--- src/rtl/div_seq_ctrl.sv ---
`default_nettype none
// ============================================================================
// Module      : div_seq_ctrl
// Description : Sequencing controller for an iterative divider. Walks an
//               IDLE -> LOAD -> RUN (STEPS cycles) -> DONE sequence. A zero
//               divisor ends the operation early with an error. Abort cancels
//               the operation. One Start request that arrives while busy can
//               be held pending.
// Revision    : 1.0 - initial release
// ============================================================================
module div_seq_ctrl #(
    parameter int STEPS      = 8,   // iteration cycles per operation (1..255)
    parameter int EDGE_START = 1,   // 1: rising edge of Start, 0: level
    parameter int QUEUE_EN   = 1,   // 1: hold one request arriving while busy
    parameter int CW         = 8    // count width, 2**CW > STEPS
) (
    input  logic          Clk,
    input  logic          Reset,    // asynchronous, active low
    input  logic          Start,
    input  logic          Abort,
    input  logic          Zero,
    output logic          run,
    output logic          load,
    output logic          step_en,
    output logic [CW-1:0] count,
    output logic          done,
    output logic          err,
    output logic          busy,
    output logic          pend
);

    localparam logic [1:0] c_ST_IDLE = 2'd0;
    localparam logic [1:0] c_ST_LOAD = 2'd1;
    localparam logic [1:0] c_ST_RUN  = 2'd2;
    localparam logic [1:0] c_ST_DONE = 2'd3;

    localparam logic [CW-1:0] c_LAST = CW'(STEPS - 1);

    logic [1:0]    r_state;
    logic [1:0]    w_next_state;
    logic [CW-1:0] r_count;
    logic          r_err;
    logic          r_pend;
    logic          w_start_evt;
    logic          w_abort;

    // Abort only matters while an operation is actually in LOAD or RUN
    assign w_abort = Abort && ((r_state == c_ST_LOAD) || (r_state == c_ST_RUN));

    generate
        if (EDGE_START != 0) begin : g_edge_start
            logic r_start_prev;

            // Previous Start resets high so a Start already asserted at
            // reset release must fall before it can trigger an operation
            always_ff @(posedge Clk or negedge Reset) begin
                if (!Reset) begin
                    r_start_prev <= 1'b1;
                end else begin
                    r_start_prev <= Start;
                end
            end

            assign w_start_evt = Start && !r_start_prev;
        end else begin : g_level_start
            assign w_start_evt = Start;
        end
    endgenerate

    // State register
    always_ff @(posedge Clk or negedge Reset) begin
        if (!Reset) begin
            r_state <= c_ST_IDLE;
        end else begin
            r_state <= w_next_state;
        end
    end

    // Next-state decode; Abort outranks both Zero and the normal sequence
    always_comb begin
        w_next_state = r_state;
        case (r_state)
            c_ST_IDLE: begin
                if (w_start_evt) begin
                    w_next_state = c_ST_LOAD;
                end
            end
            c_ST_LOAD: begin
                if (Abort) begin
                    w_next_state = c_ST_IDLE;
                end else if (Zero) begin
                    w_next_state = c_ST_DONE;
                end else begin
                    w_next_state = c_ST_RUN;
                end
            end
            c_ST_RUN: begin
                if (Abort) begin
                    w_next_state = c_ST_IDLE;
                end else if (r_count == c_LAST) begin
                    w_next_state = c_ST_DONE;
                end
            end
            c_ST_DONE: begin
                // A request arriving in DONE is consumed on the same edge
                if (r_pend || (w_start_evt && (QUEUE_EN != 0))) begin
                    w_next_state = c_ST_LOAD;
                end else begin
                    w_next_state = c_ST_IDLE;
                end
            end
            default: begin
                w_next_state = c_ST_IDLE;
            end
        endcase
    end

    // Output decode from registered state only: no input-to-output path
    always_comb begin
        run     = (r_state == c_ST_LOAD) || (r_state == c_ST_RUN);
        load    = (r_state == c_ST_LOAD);
        step_en = (r_state == c_ST_RUN);
        done    = (r_state == c_ST_DONE);
        busy    = (r_state != c_ST_IDLE);
    end

    // Iteration counter: counts through RUN, zero everywhere else
    always_ff @(posedge Clk or negedge Reset) begin
        if (!Reset) begin
            r_count <= '0;
        end else if ((r_state == c_ST_RUN) && (w_next_state == c_ST_RUN)) begin
            r_count <= r_count + CW'(1);
        end else begin
            r_count <= '0;
        end
    end

    // Error flag: cleared when an operation loads, set on a zero-divisor exit
    always_ff @(posedge Clk or negedge Reset) begin
        if (!Reset) begin
            r_err <= 1'b0;
        end else if (w_next_state == c_ST_LOAD) begin
            r_err <= 1'b0;
        end else if ((r_state == c_ST_LOAD) && (w_next_state == c_ST_DONE)) begin
            r_err <= 1'b1;
        end
    end

    generate
        if (QUEUE_EN != 0) begin : g_queue
            // Pending request: set by a start event while busy, cleared by
            // abort or by the DONE cycle (which consumes it)
            always_ff @(posedge Clk or negedge Reset) begin
                if (!Reset) begin
                    r_pend <= 1'b0;
                end else if (w_abort || (r_state == c_ST_DONE)) begin
                    r_pend <= 1'b0;
                end else if (w_start_evt && (r_state != c_ST_IDLE)) begin
                    r_pend <= 1'b1;
                end
            end
        end else begin : g_no_queue
            assign r_pend = 1'b0;
        end
    endgenerate

    assign count = r_count;
    assign err   = r_err;
    assign pend  = r_pend;

endmodule
`default_nettype wire

--- config.mk ---
export PLATFORM = asap7
export DESIGN_NAME = div_seq_ctrl
export DESIGN_NICKNAME = d
export VERILOG_FILES = /design/src/rtl/div_seq_ctrl.sv
export SDC_FILE = /design/constraint.sdc
export NUM_CORES = 1
export LEC_CHECK = 0
export BUFFER_PORTS_ARGS = -buffer_cell BUFx2_ASAP7_75t_R
export CAP_MARGIN = 20
export CORE_AREA = 0.5 0.5 5.4 5.6
export CORNER = BC
export DETAILED_ROUTE_END_ITERATION = 12
export DIE_AREA = 0 0 5.9 6.1
export GPL_ROUTABILITY_DRIVEN = 0
export GPL_TIMING_DRIVEN = 0
export HOLD_SLACK_MARGIN = 6.0
export PLACE_DENSITY = 0.79
export SLEW_MARGIN = 20
export SYNTH_ARGS = -nofsm -noshare
export SYNTH_HDL_FRONTEND = slang
export SYNTH_SLANG_ARGS = --single-unit
--- constraint.sdc ---
# times in ps, capacitances in fF
create_clock -name Clk -period 230 [get_ports Clk]
set_input_delay 34.5 -clock Clk [delete_from_list [all_inputs] [get_ports Clk]]
set_output_delay 34.5 -clock Clk [all_outputs]
set_load 0.5 [all_outputs]
# Word-level counts from Yosys, hierarchy flattened
# Index checks and enable logic that the tools add are counted.
# W data, S select, Z words.
[word_totals]
ff_bits = 13
inputBits = 5
wordCells = 38
output_inout_bits = 15
[op_classes]
reduce_logical = 13
addsub = 1
mux = 12
n_eq_ne = 7
[ops]
columns = ["op", "count"]
rows = [
  ["$add A8 B1 Y8 const B", 1],
  ["$eq A2 B2 Y1 const B", 4],
  ["$eq A8 B3 Y1 const B", 1],
  ["$mux W2", 4],
  ["$mux W8", 1],
  ["$pmux W2 S4", 1],
  ["$mux W1", 6],
  ["$reduce_bool A2 Y1", 3],
  ["$logic_and A1 B1 Y1", 5],
  ["$eq A2 B1 Y1 const B", 2],
  ["$logic_or A1 B1 Y1", 3],
  ["$logic_not A2 Y1", 1],
  ["$logic_not A1 Y1", 1],
]

# Longest topological paths before layout
# Gate-level depths: netlist (run 1).
[logic_depth]
ltp_word = 9
ltp_mapped = 5
mapped_depth_nobuf = 4

# Worst setup path after synthesis (run 1)
# OpenSTA, ideal clock, no wires.
[synth_path]
kind = "reg-to-reg"
from = "reg r_count[0] (netlist: count[0])"
to = "reg r_count[7] (netlist: count[7])"
path_buffers = 0
arrival_ps = 150.5
stages_incl_launch_ff = 5
t_required_ps = 215.5
setup_ps = 14.5
setup_slack_ps = 64.9
synth_period_minus_slack_ps = 165.1
path_cell_list = "DFFASRHQNx1 -> OR4x2 -> OR4x1 -> XNOR2x1 -> AND2x4"
[synth_between]
elab_chain_len = 7
elab_cells_between_ends = 8
classes_between = "1 x add/sub; 2 x eq/ne; 4 x mux; 1 x reduce/logical"
[synth_rtl]
columns = ["item", "line", "rtl"]
rows = [
  ["start, declared", "41", "logic [CW-1:0] r_count;"],
  ["start signal, assigned", "132", "r_count <= r_count + CW'(1);"],
  ["$eq A8 B3 Y1", "100", "end else if (r_count == c_LAST) begin"],
  ["$mux W2", "100", ""],
  ["$mux W2", "98", "if (Abort) begin"],
  ["$pmux W2 S4", "82", "case (r_state)"],
  ["$eq A2 B2 Y1", "131", "end else if ((r_state == c_ST_RUN) && (w_next_state == c_ST_RUN)) begin"],
  ["$logic_and A1 B1 Y1", "131", ""],
  ["$mux W8 *", "131", ""],
]
# Mark *: on every way between the ends. The rest lies on a longest branch, timed or not.
# A chain may end at the register's enable or synchronous reset.

# Worst setup path in the final report (run 1)
# Ends and elaborated chain as after synthesis.

==> metrics.log, run 1 <==
[metrics] result of the run: finished clean
[metrics] maximum number of pins on one net before global-route repair: 14
[metrics] Final setup viols: 0
[metrics] power density over the cells: between 15000 and 20000 nW/um^2
[metrics] sequential group share of total power: about 36%
[metrics] post-synthesis instance area: ~10 um^2
[metrics] required time worst endpoint: between 200 and 250 ps
[metrics] total routing usage reported by global routing: 6.645%
[metrics] Worst Hold Class: input port to flip-flop
[metrics] slowest stage cell on the critical path: DFFASRHQNx1_ASAP7_75t_R
[metrics] worst-path cell chain: OR4x2, OR4x1, XNOR2x1, AND2x4
[metrics] Clock Tree Buf Depth: 2
[metrics] row count: 18
[metrics] fraction of layout instances using a drive strength above 1: about a third
[metrics] clock root cell: BUFx2_ASAP7_75t_R
[metrics] clock share of power: roughly a quarter
[metrics] Top FF cell, synth: DFFASRHQNx1_ASAP7_75t_R
[metrics] Max-slew headroom: 86.28%
[metrics] worst path bufs/invs: 0
[metrics] synthesis warning total: 1
[metrics] most common cell in the synthesized netlist: INVx1_ASAP7_75t_R
[metrics] number of antenna-violating nets in the routed design: 0
[metrics] Initial Util: a little over two fifths
[metrics] count of final hold-check violations: 0
[metrics] number of DRC markers in iteration 0: 6
[metrics] worst hold path startpoint: Start
[metrics] sequential element share of the synthesized area: between 40% and 50%
[metrics] category of the most critical setup path: flip-flop to flip-flop
[metrics] Die Y-Extent: around 6.1 um
[metrics] setup repair after global routing missed its margin: no
[metrics] routed length per placed instance: approximately 1.2 um
[metrics] net switching power of the design: between 0.07 and 0.08 mW
[metrics] reg2reg setup slack: 56 ps
[metrics] clock tree from TritonCTS: done
[metrics] clock transition at the registers of the reported paths: between 15 and 20 ps
[metrics] Sinks on Clock Net: 13
[metrics] endpoint of the most critical register-to-register path: count[7]
[metrics] first drt pass iteration count: 2
[metrics] Slowest Stage Delay on Critical Path: about 60 ps
[metrics] synth cell count leaders: 15 x INVx1_ASAP7_75t_R, 13 x DFFASRHQNx1_ASAP7_75t_R, 6 x AND3x1_ASAP7_75t_R, 6 x NAND2x1_ASAP7_75t_R
[metrics] Power Internal: roughly 0.14 mW
[metrics] Worst-Skew Late Latency: around 31 ps
[metrics] via count of the first global-routing pass: 719
[metrics] die area: 35.99 um^2
[metrics] final setup skew: about 1.9 ps
[metrics] mean post-synth cell area: approximately 0.14 um^2
[metrics] Fmax: approximately 5700 MHz
[metrics] finished layout cell area: approximately 14 um^2
[metrics] share of synthesized flip-flops with an asynchronous set or reset: 100.0%
[metrics] worst flop-to-flop path startpoint: count[0]
[metrics] number of CTS-inserted buffers: 3
[metrics] number of port buffers: 19
[metrics] Setup crit end kind: flip-flop
[metrics] final global-route overflow total: 0
[metrics] Post-Synthesis Cells: 74
[metrics] Fin Setup TNS: 0 ps
[metrics] kind of cell adding the most delay to the critical path: simple AND/OR/NAND/NOR gates
[metrics] max-cap violation count: 0
[metrics] Core ar.: between 20 and 25 um^2
[metrics] area growth from synthesis to final layout: 33.57%
[metrics] fill count: between 100 and 150
[metrics] n_diodes: 0
[metrics] kind of start point of the critical path: flip-flop
[metrics] Via Count: 719
[metrics] count of cell types in the netlist: 21
[metrics] per-cell via count in the routed design: just under 5
[metrics] Critical Path AT: ~190 ps
[metrics] Cells after DPL: approximately 140
[metrics] Critical Path Fanout Max: 6
[metrics] core utilization of the finished layout: between 50% and 60%
[metrics] Min-Delay Path Depth: 2
[metrics] post-route non-filler standard cell count: 147
[metrics] net count reported at finish: between 100 and 150
[metrics] depth of the most critical reg-to-reg path: 4
[metrics] standby leakage power: 6.468 nW
[metrics] largest area contributor in the synthesized netlist: DFFASRHQNx1_ASAP7_75t_R
[metrics] H-tree depth reported by CTS: 1
[metrics] area fraction of the dominant cell type after synthesis: 48.70%
[metrics] power share of the combinational group: roughly two fifths
[metrics] Net Sw Frac: approximately 36%
[metrics] first-pass GRT wire length: 291 um
[metrics] Die Span X: roughly 5.9 um
[metrics] post-DP HPWL: about 130 um
[metrics] cell types with the largest area share after synthesis: DFFASRHQNx1_ASAP7_75t_R 49%, INVx1_ASAP7_75t_R 6.5%, AND3x1_ASAP7_75t_R 5.2%
[metrics] number of ports placed on the die boundary: 20
[metrics] Post-Route WL: 171 um
[metrics] flip-flop and latch count after synthesis: 13
[metrics] VDD IR max: about 5800 uV
[metrics] Residual DRC: 0
[metrics] final critical-path share of the clock period: between 70 and 80%
[metrics] final worst path period need: approximately 170 ps
[metrics] count of instances resized after the clock tree is built: 0
[metrics] Slew @ Worst Pin: about 44 ps
[metrics] cell area after placement: between 10 and 15 um^2
[metrics] hold path endpoint: g_edge_start.r_start_prev
[metrics] Max Transition Viols Final: 0
[placed cells by master (no fill, tap or decap)]
master	n
OR3x1_ASAP7_75t_R	4
BUFx2_ASAP7_75t_R	25
XOR2x2_ASAP7_75t_R	2
TIEHIx1_ASAP7_75t_R	13
AO221x1_ASAP7_75t_R	1
INVx1_ASAP7_75t_R	15
AND2x2_ASAP7_75t_R	5
AO21x1_ASAP7_75t_R	2
NOR2x1_ASAP7_75t_R	5
AND2x4_ASAP7_75t_R	1
AND3x1_ASAP7_75t_R	6
OR2x4_ASAP7_75t_R	1
OR4x2_ASAP7_75t_R	1
AND4x1_ASAP7_75t_R	4
XNOR2x1_ASAP7_75t_R	1
BUFx3_ASAP7_75t_R	2
OR2x2_ASAP7_75t_R	1
OR4x1_ASAP7_75t_R	1
OR3x4_ASAP7_75t_R	1
OAI21x1_ASAP7_75t_R	1
DFFASRHQNx1_ASAP7_75t_R	13
NAND2x1_ASAP7_75t_R	6
[registers in the layout, summed over array words and instances (netlist names)]
| name | count |
|---|---|
| count | 8 |
| r_state | 2 |
| pend | 1 |
| err | 1 |
| g_edge_start.r_start_prev | 1 |
[per-layer routing]
| metal | vias up | routed length, um | track usage (%) |
|---|---|---|---|
| M7 | - | 0 | 0 |
| M6 | 0 | 0 | 0 |
| M5 | 0 | 8 | 3.657 |
| M4 | 13 | 12 | 2.370 |
| M3 | 31 | 84 | 13.45 |
| M2 | 383 | 65 | 13.36 |
| M1 | 292 | - | - |
[stage by stage]
stage | setup WS (ps) | hold WS (ps) | power (mW)
floorplan | 64.92 | 8.708 | 0.1345
global placement | 59.10 | 37.24 | 0.1600
detailed placement | 57.82 | 37.28 | 0.1614
CTS | 56.23 | 14.43 | 0.2126
global route | 52.07 | 12.94 | 0.2195
finish | 55.75 | 14.55 | 0.2120
[cell families after synthesis]
logic type / synth area share (%)
compound gates: 4.323
xor+xnor: 4.899
buf+inv: 8.213
flops: 48.70
other cells: 0.4323
simple gates: 33.43
[worst max path at each step]
stage,from,to,slack (ps),cells after the start
2_1_floorplan,count[0],count[7],65,4
3_3_place_gp,count[0],count[7],59,4
3_5_place_dp,count[0],count[7],58,4
4_1_cts,count[0],count[7],56,4
5_1_grt,count[0],count[7],52,4
6_report,count[0],count[7],56,4
[cell type report]
| type | instances | area, um^2 | area share (%) |
|---|---|---|---|
| Sequential cell | 13 | 4.928 | 36.46 |
| Timing Repair Buffer | 21 | 1.531 | 11.33 |
| Tie cell | 13 | 0.5686 | 4.207 |
| Clock buffer | 4 | 0.2916 | 2.157 |
| Inverter | 15 | 0.6561 | 4.854 |
| Multi-Input combinational cell | 43 | 4.316 | 31.93 |
| Tap cell | 36 | 1.050 | 7.767 |
| Buffer | 2 | 0.1750 | 1.294 |
[worst register-to-register path: cells and delay by family, from the launching register on]
family | cells | stage delay [ps]
xor gates and xnor gates | 1 | 12
DFF | 1 | 59
and+or+nand+nor | 3 | 93
[power by group through the flow]
stage | clock network [mW] | logic, mW | registers [mW]
global placement | 0 | 0.0814 | 0.0785
finish | 0.0513 | 0.0835 | 0.0772
CTS | 0.0511 | 0.0841 | 0.0774
floorplan | 0 | 0.0567 | 0.0778
detailed placement | 0 | 0.0824 | 0.0790
global route | 0.0536 | 0.0879 | 0.0780
[timing repair]
action	in CTS	in global routing
endpoints found under the setup margin	0	0
hold buffers	2	0
hold endpoints to repair	3	0
setup buffers	0	0
(Power assumes the default switching activity.)
==> run 2: changes to the inputs <==
--- a/config.mk
+++ b/config.mk
@@ -14,7 +14,7 @@
 export GPL_ROUTABILITY_DRIVEN = 0
 export GPL_TIMING_DRIVEN = 0
 export HOLD_SLACK_MARGIN = 6.0
-export PLACE_DENSITY = 0.79
+export PLACE_DENSITY = 0.81
 export SLEW_MARGIN = 20
 export SYNTH_ARGS = -nofsm -noshare
 export SYNTH_HDL_FRONTEND = slang
==> constraint.sdc (replaced) <==
# times in ps, capacitances in fF
create_clock -name Clk -period 160 [get_ports Clk]
set_input_delay 24 -clock Clk [delete_from_list [all_inputs] [get_ports Clk]]
set_output_delay 24 -clock Clk [all_outputs]
set_load 0.5 [all_outputs]
==> run 2 against run 1 <==
Critical path depth is the same; cell count rose by 6.1%; non-clock buffer count rose by 9; utilization is 4.0 points higher; first-iteration DRC count unchanged; setup slack worse by 52 ps; clock power grew 46%; sequential share of layout area decreased by 2.4 points; worst hold slack improved by 1.6 ps; routed wire length increased by 4.1%; critical path type unchanged; largest power group unchanged.
==> metrics.log, run 2 (synthesis results as in run 1) <==
[metrics] net switching power of the design: around 0.12 mW
[metrics] Routed M4 length: around 15 um
[metrics] setup repair after global routing missed its margin: no
[metrics] Via Count: ~800
[metrics] final critical-path share of the clock period: around 97%
[metrics] n_diodes: 0
[metrics] sequential group share of total power: 32.6%
[metrics] number of antenna-violating nets in the routed design: 0
[metrics] worst-path cell chain: OR4x2, OR4x1, XNOR2x1, AND2x4
[metrics] Sinks on Clock Net: 13
[metrics] fraction of layout instances using a drive strength above 1: around two fifths
[metrics] Critical Path Fanout Max: 5
[metrics] post-DP HPWL: about 130 um
[metrics] standby leakage power: about 7.7 nW
[metrics] Worst Hold Class: input port to flip-flop
[metrics] max-cap violation count: 0
[metrics] kind of cell adding the most delay to the critical path: simple AND/OR/NAND/NOR gates
[metrics] power share of the combinational group: 45.1%
[metrics] Cells after DPL: between 100 and 150
[metrics] flip-flop count of the largest register after layout: 8
[metrics] clock share of power: approximately 22%
[metrics] number of CTS-inserted buffers: 3
[metrics] worst path bufs/invs: 0
[metrics] final setup skew: between 1.5 and 2 ps
[metrics] kind of start point of the critical path: flip-flop
[metrics] count of final hold-check violations: 0
[metrics] Slew @ Worst Pin: roughly 44 ps
[metrics] clock transition at the registers of the reported paths: ~18 ps
[metrics] Setup crit end kind: flip-flop
[metrics] per-cell via count in the routed design: 5.000
[metrics] Clock Tree Buf Depth: 2
[metrics] Post-Route WL: 178 um
[metrics] M3 wire length: between 80 and 90 um
[metrics] Critical Path AT: 176 ps
[metrics] number of DRC markers in iteration 0: 6
[metrics] Max Transition Viols Final: 0
[metrics] worst hold slack: 16.11 ps
[metrics] Worst-Skew Late Latency: between 30 and 40 ps
[metrics] Final setup viols: 0
[metrics] first drt pass iteration count: 2
[metrics] result of the run: finished clean
[metrics] final worst path period need: 155.9 ps
[metrics] Net Sw Frac: 34.50%
[metrics] category of the most critical setup path: flip-flop to flip-flop
[metrics] commonest cells after routing, fill and taps aside: 27 x BUFx2_ASAP7_75t_R, 15 x INVx1_ASAP7_75t_R, 13 x DFFASRHQNx1_ASAP7_75t_R, 13 x TIEHIx1_ASAP7_75t_R
[metrics] area growth from synthesis to final layout: 42.79%
[metrics] final global-route overflow total: 0
[metrics] Power Internal: ~0.22 mW
[metrics] Die Span X: 5.900 um
[metrics] post-route non-filler standard cell count: between 150 and 200
[metrics] number of port buffers: 19
[metrics] clock root cell: BUFx2_ASAP7_75t_R
[metrics] fill count: between 100 and 150
[metrics] total routing usage reported by global routing: ~6.7%
[metrics] Die Y-Extent: ~6.1 um
[metrics] die area: approximately 36 um^2
[metrics] slowest stage cell on the critical path: DFFASRHQNx1_ASAP7_75t_R
[metrics] Fin Setup TNS: 0 ps
[metrics] row count: 18
[metrics] Residual DRC: 0
[metrics] net count reported at finish: 126
[metrics] number of ports placed on the die boundary: 20
[metrics] most frequent standard cell in the layout excluding fill and tap cells: BUFx2_ASAP7_75t_R
[metrics] Max-slew headroom: between 80% and 90%
[metrics] first-pass GRT wire length: 295 um
[metrics] maximum number of pins on one net before global-route repair: 14
[metrics] Slowest Stage Delay on Critical Path: just under 50 ps
[metrics] clock tree from TritonCTS: done
[metrics] M2 routed wirelength after detailed routing: roughly 68 um
[metrics] Initial Util: between 40% and 50%
[metrics] via count of the first global-routing pass: 690
[metrics] Core ar.: about 24 um^2
[metrics] H-tree depth reported by CTS: 1
[metrics] VDD IR max: 8477 uV
[metrics] routed length per placed instance: roughly 1.1 um
[metrics] power density over the cells: around 23000 nW/um^2
[metrics] required time worst endpoint: 180 ps
[metrics] Fmax: roughly 6400 MHz
run 2: cell count changes in the layout (fill, tap and decap cells not counted), sizes merged:
| cell | delta |
|---|---|
| BUF | +9 |
run 2: layout make-up:
cell class / count / area [um^2] / area share, %
multi-input combinational: 43 / 4.316 / 29.87
clock buffer: 4 / 0.2916 / 2.018
inverter: 15 / 0.6561 / 4.541
tie: 13 / 0.5686 / 3.935
tap: 36 / 1.050 / 7.265
buffer: 2 / 0.2916 / 2.018
timing repair buffer: 30 / 2.347 / 16.25
sequential: 13 / 4.928 / 34.11
run 2: power groups by stage:
stage / clock network [mW] / registers [mW] / logic (mW)
after global routing: 0.0785 / 0.111 / 0.159
after global placement: 0 / 0.113 / 0.117
after detailed placement: 0 / 0.113 / 0.118
final: 0.0750 / 0.110 / 0.152
after floorplan: 0 / 0.112 / 0.0815
after CTS: 0.0748 / 0.109 / 0.125
run 2: per-stage QoR:
stage	utilization, %	worst slack [ps]	instance area, um^2	power [mW]
finish	61.17	4.064	14.45	0.3369
global placement	55.37	-7.324	13.08	0.2299
detailed placement	55.37	-8.916	13.08	0.2316
CTS	58.64	0.3497	13.85	0.3085
global route	61.17	1.012	14.45	0.3484
floorplan	-	-2.260	10.64	0.1933
run 2: worst paths after layout:
path / to / slack, ps / startpoint / cells after the start
setup / recovery: count[7] / 4 / count[2] / 4
hold / removal: g_edge_start.r_start_prev / 16 / Start / 3
setup reg to reg: count[7] / 4 / count[2] / 4
hold reg to reg: err / 39 / err / 1
max in group asynchronous: g_edge_start.r_start_prev / 117 / Reset / 3
min in group asynchronous: count[5] / 17 / Reset / 3
run 2: repair_timing:
item,in CTS,in global routing
pin swaps,0,1
resized for setup,0,2
hold buffers,3,1
setup buffers,3,4
hold endpoints to repair,14,1
endpoints found under the setup margin,3,3
run 2: metal layers:
layer	track usage [%]	up-vias	part of all wire, %
M7	0	-	0
M1	-	309	-
M6	0	0	0
M2	14.96	409	38
M5	3.026	0	3.9
M4	2.607	12	8.4
M3	12.51	50	48
run 2: tightest hold or removal path: cells and delay by family:
kind	cells	cell delay, ps
buffers and inverters	3	36
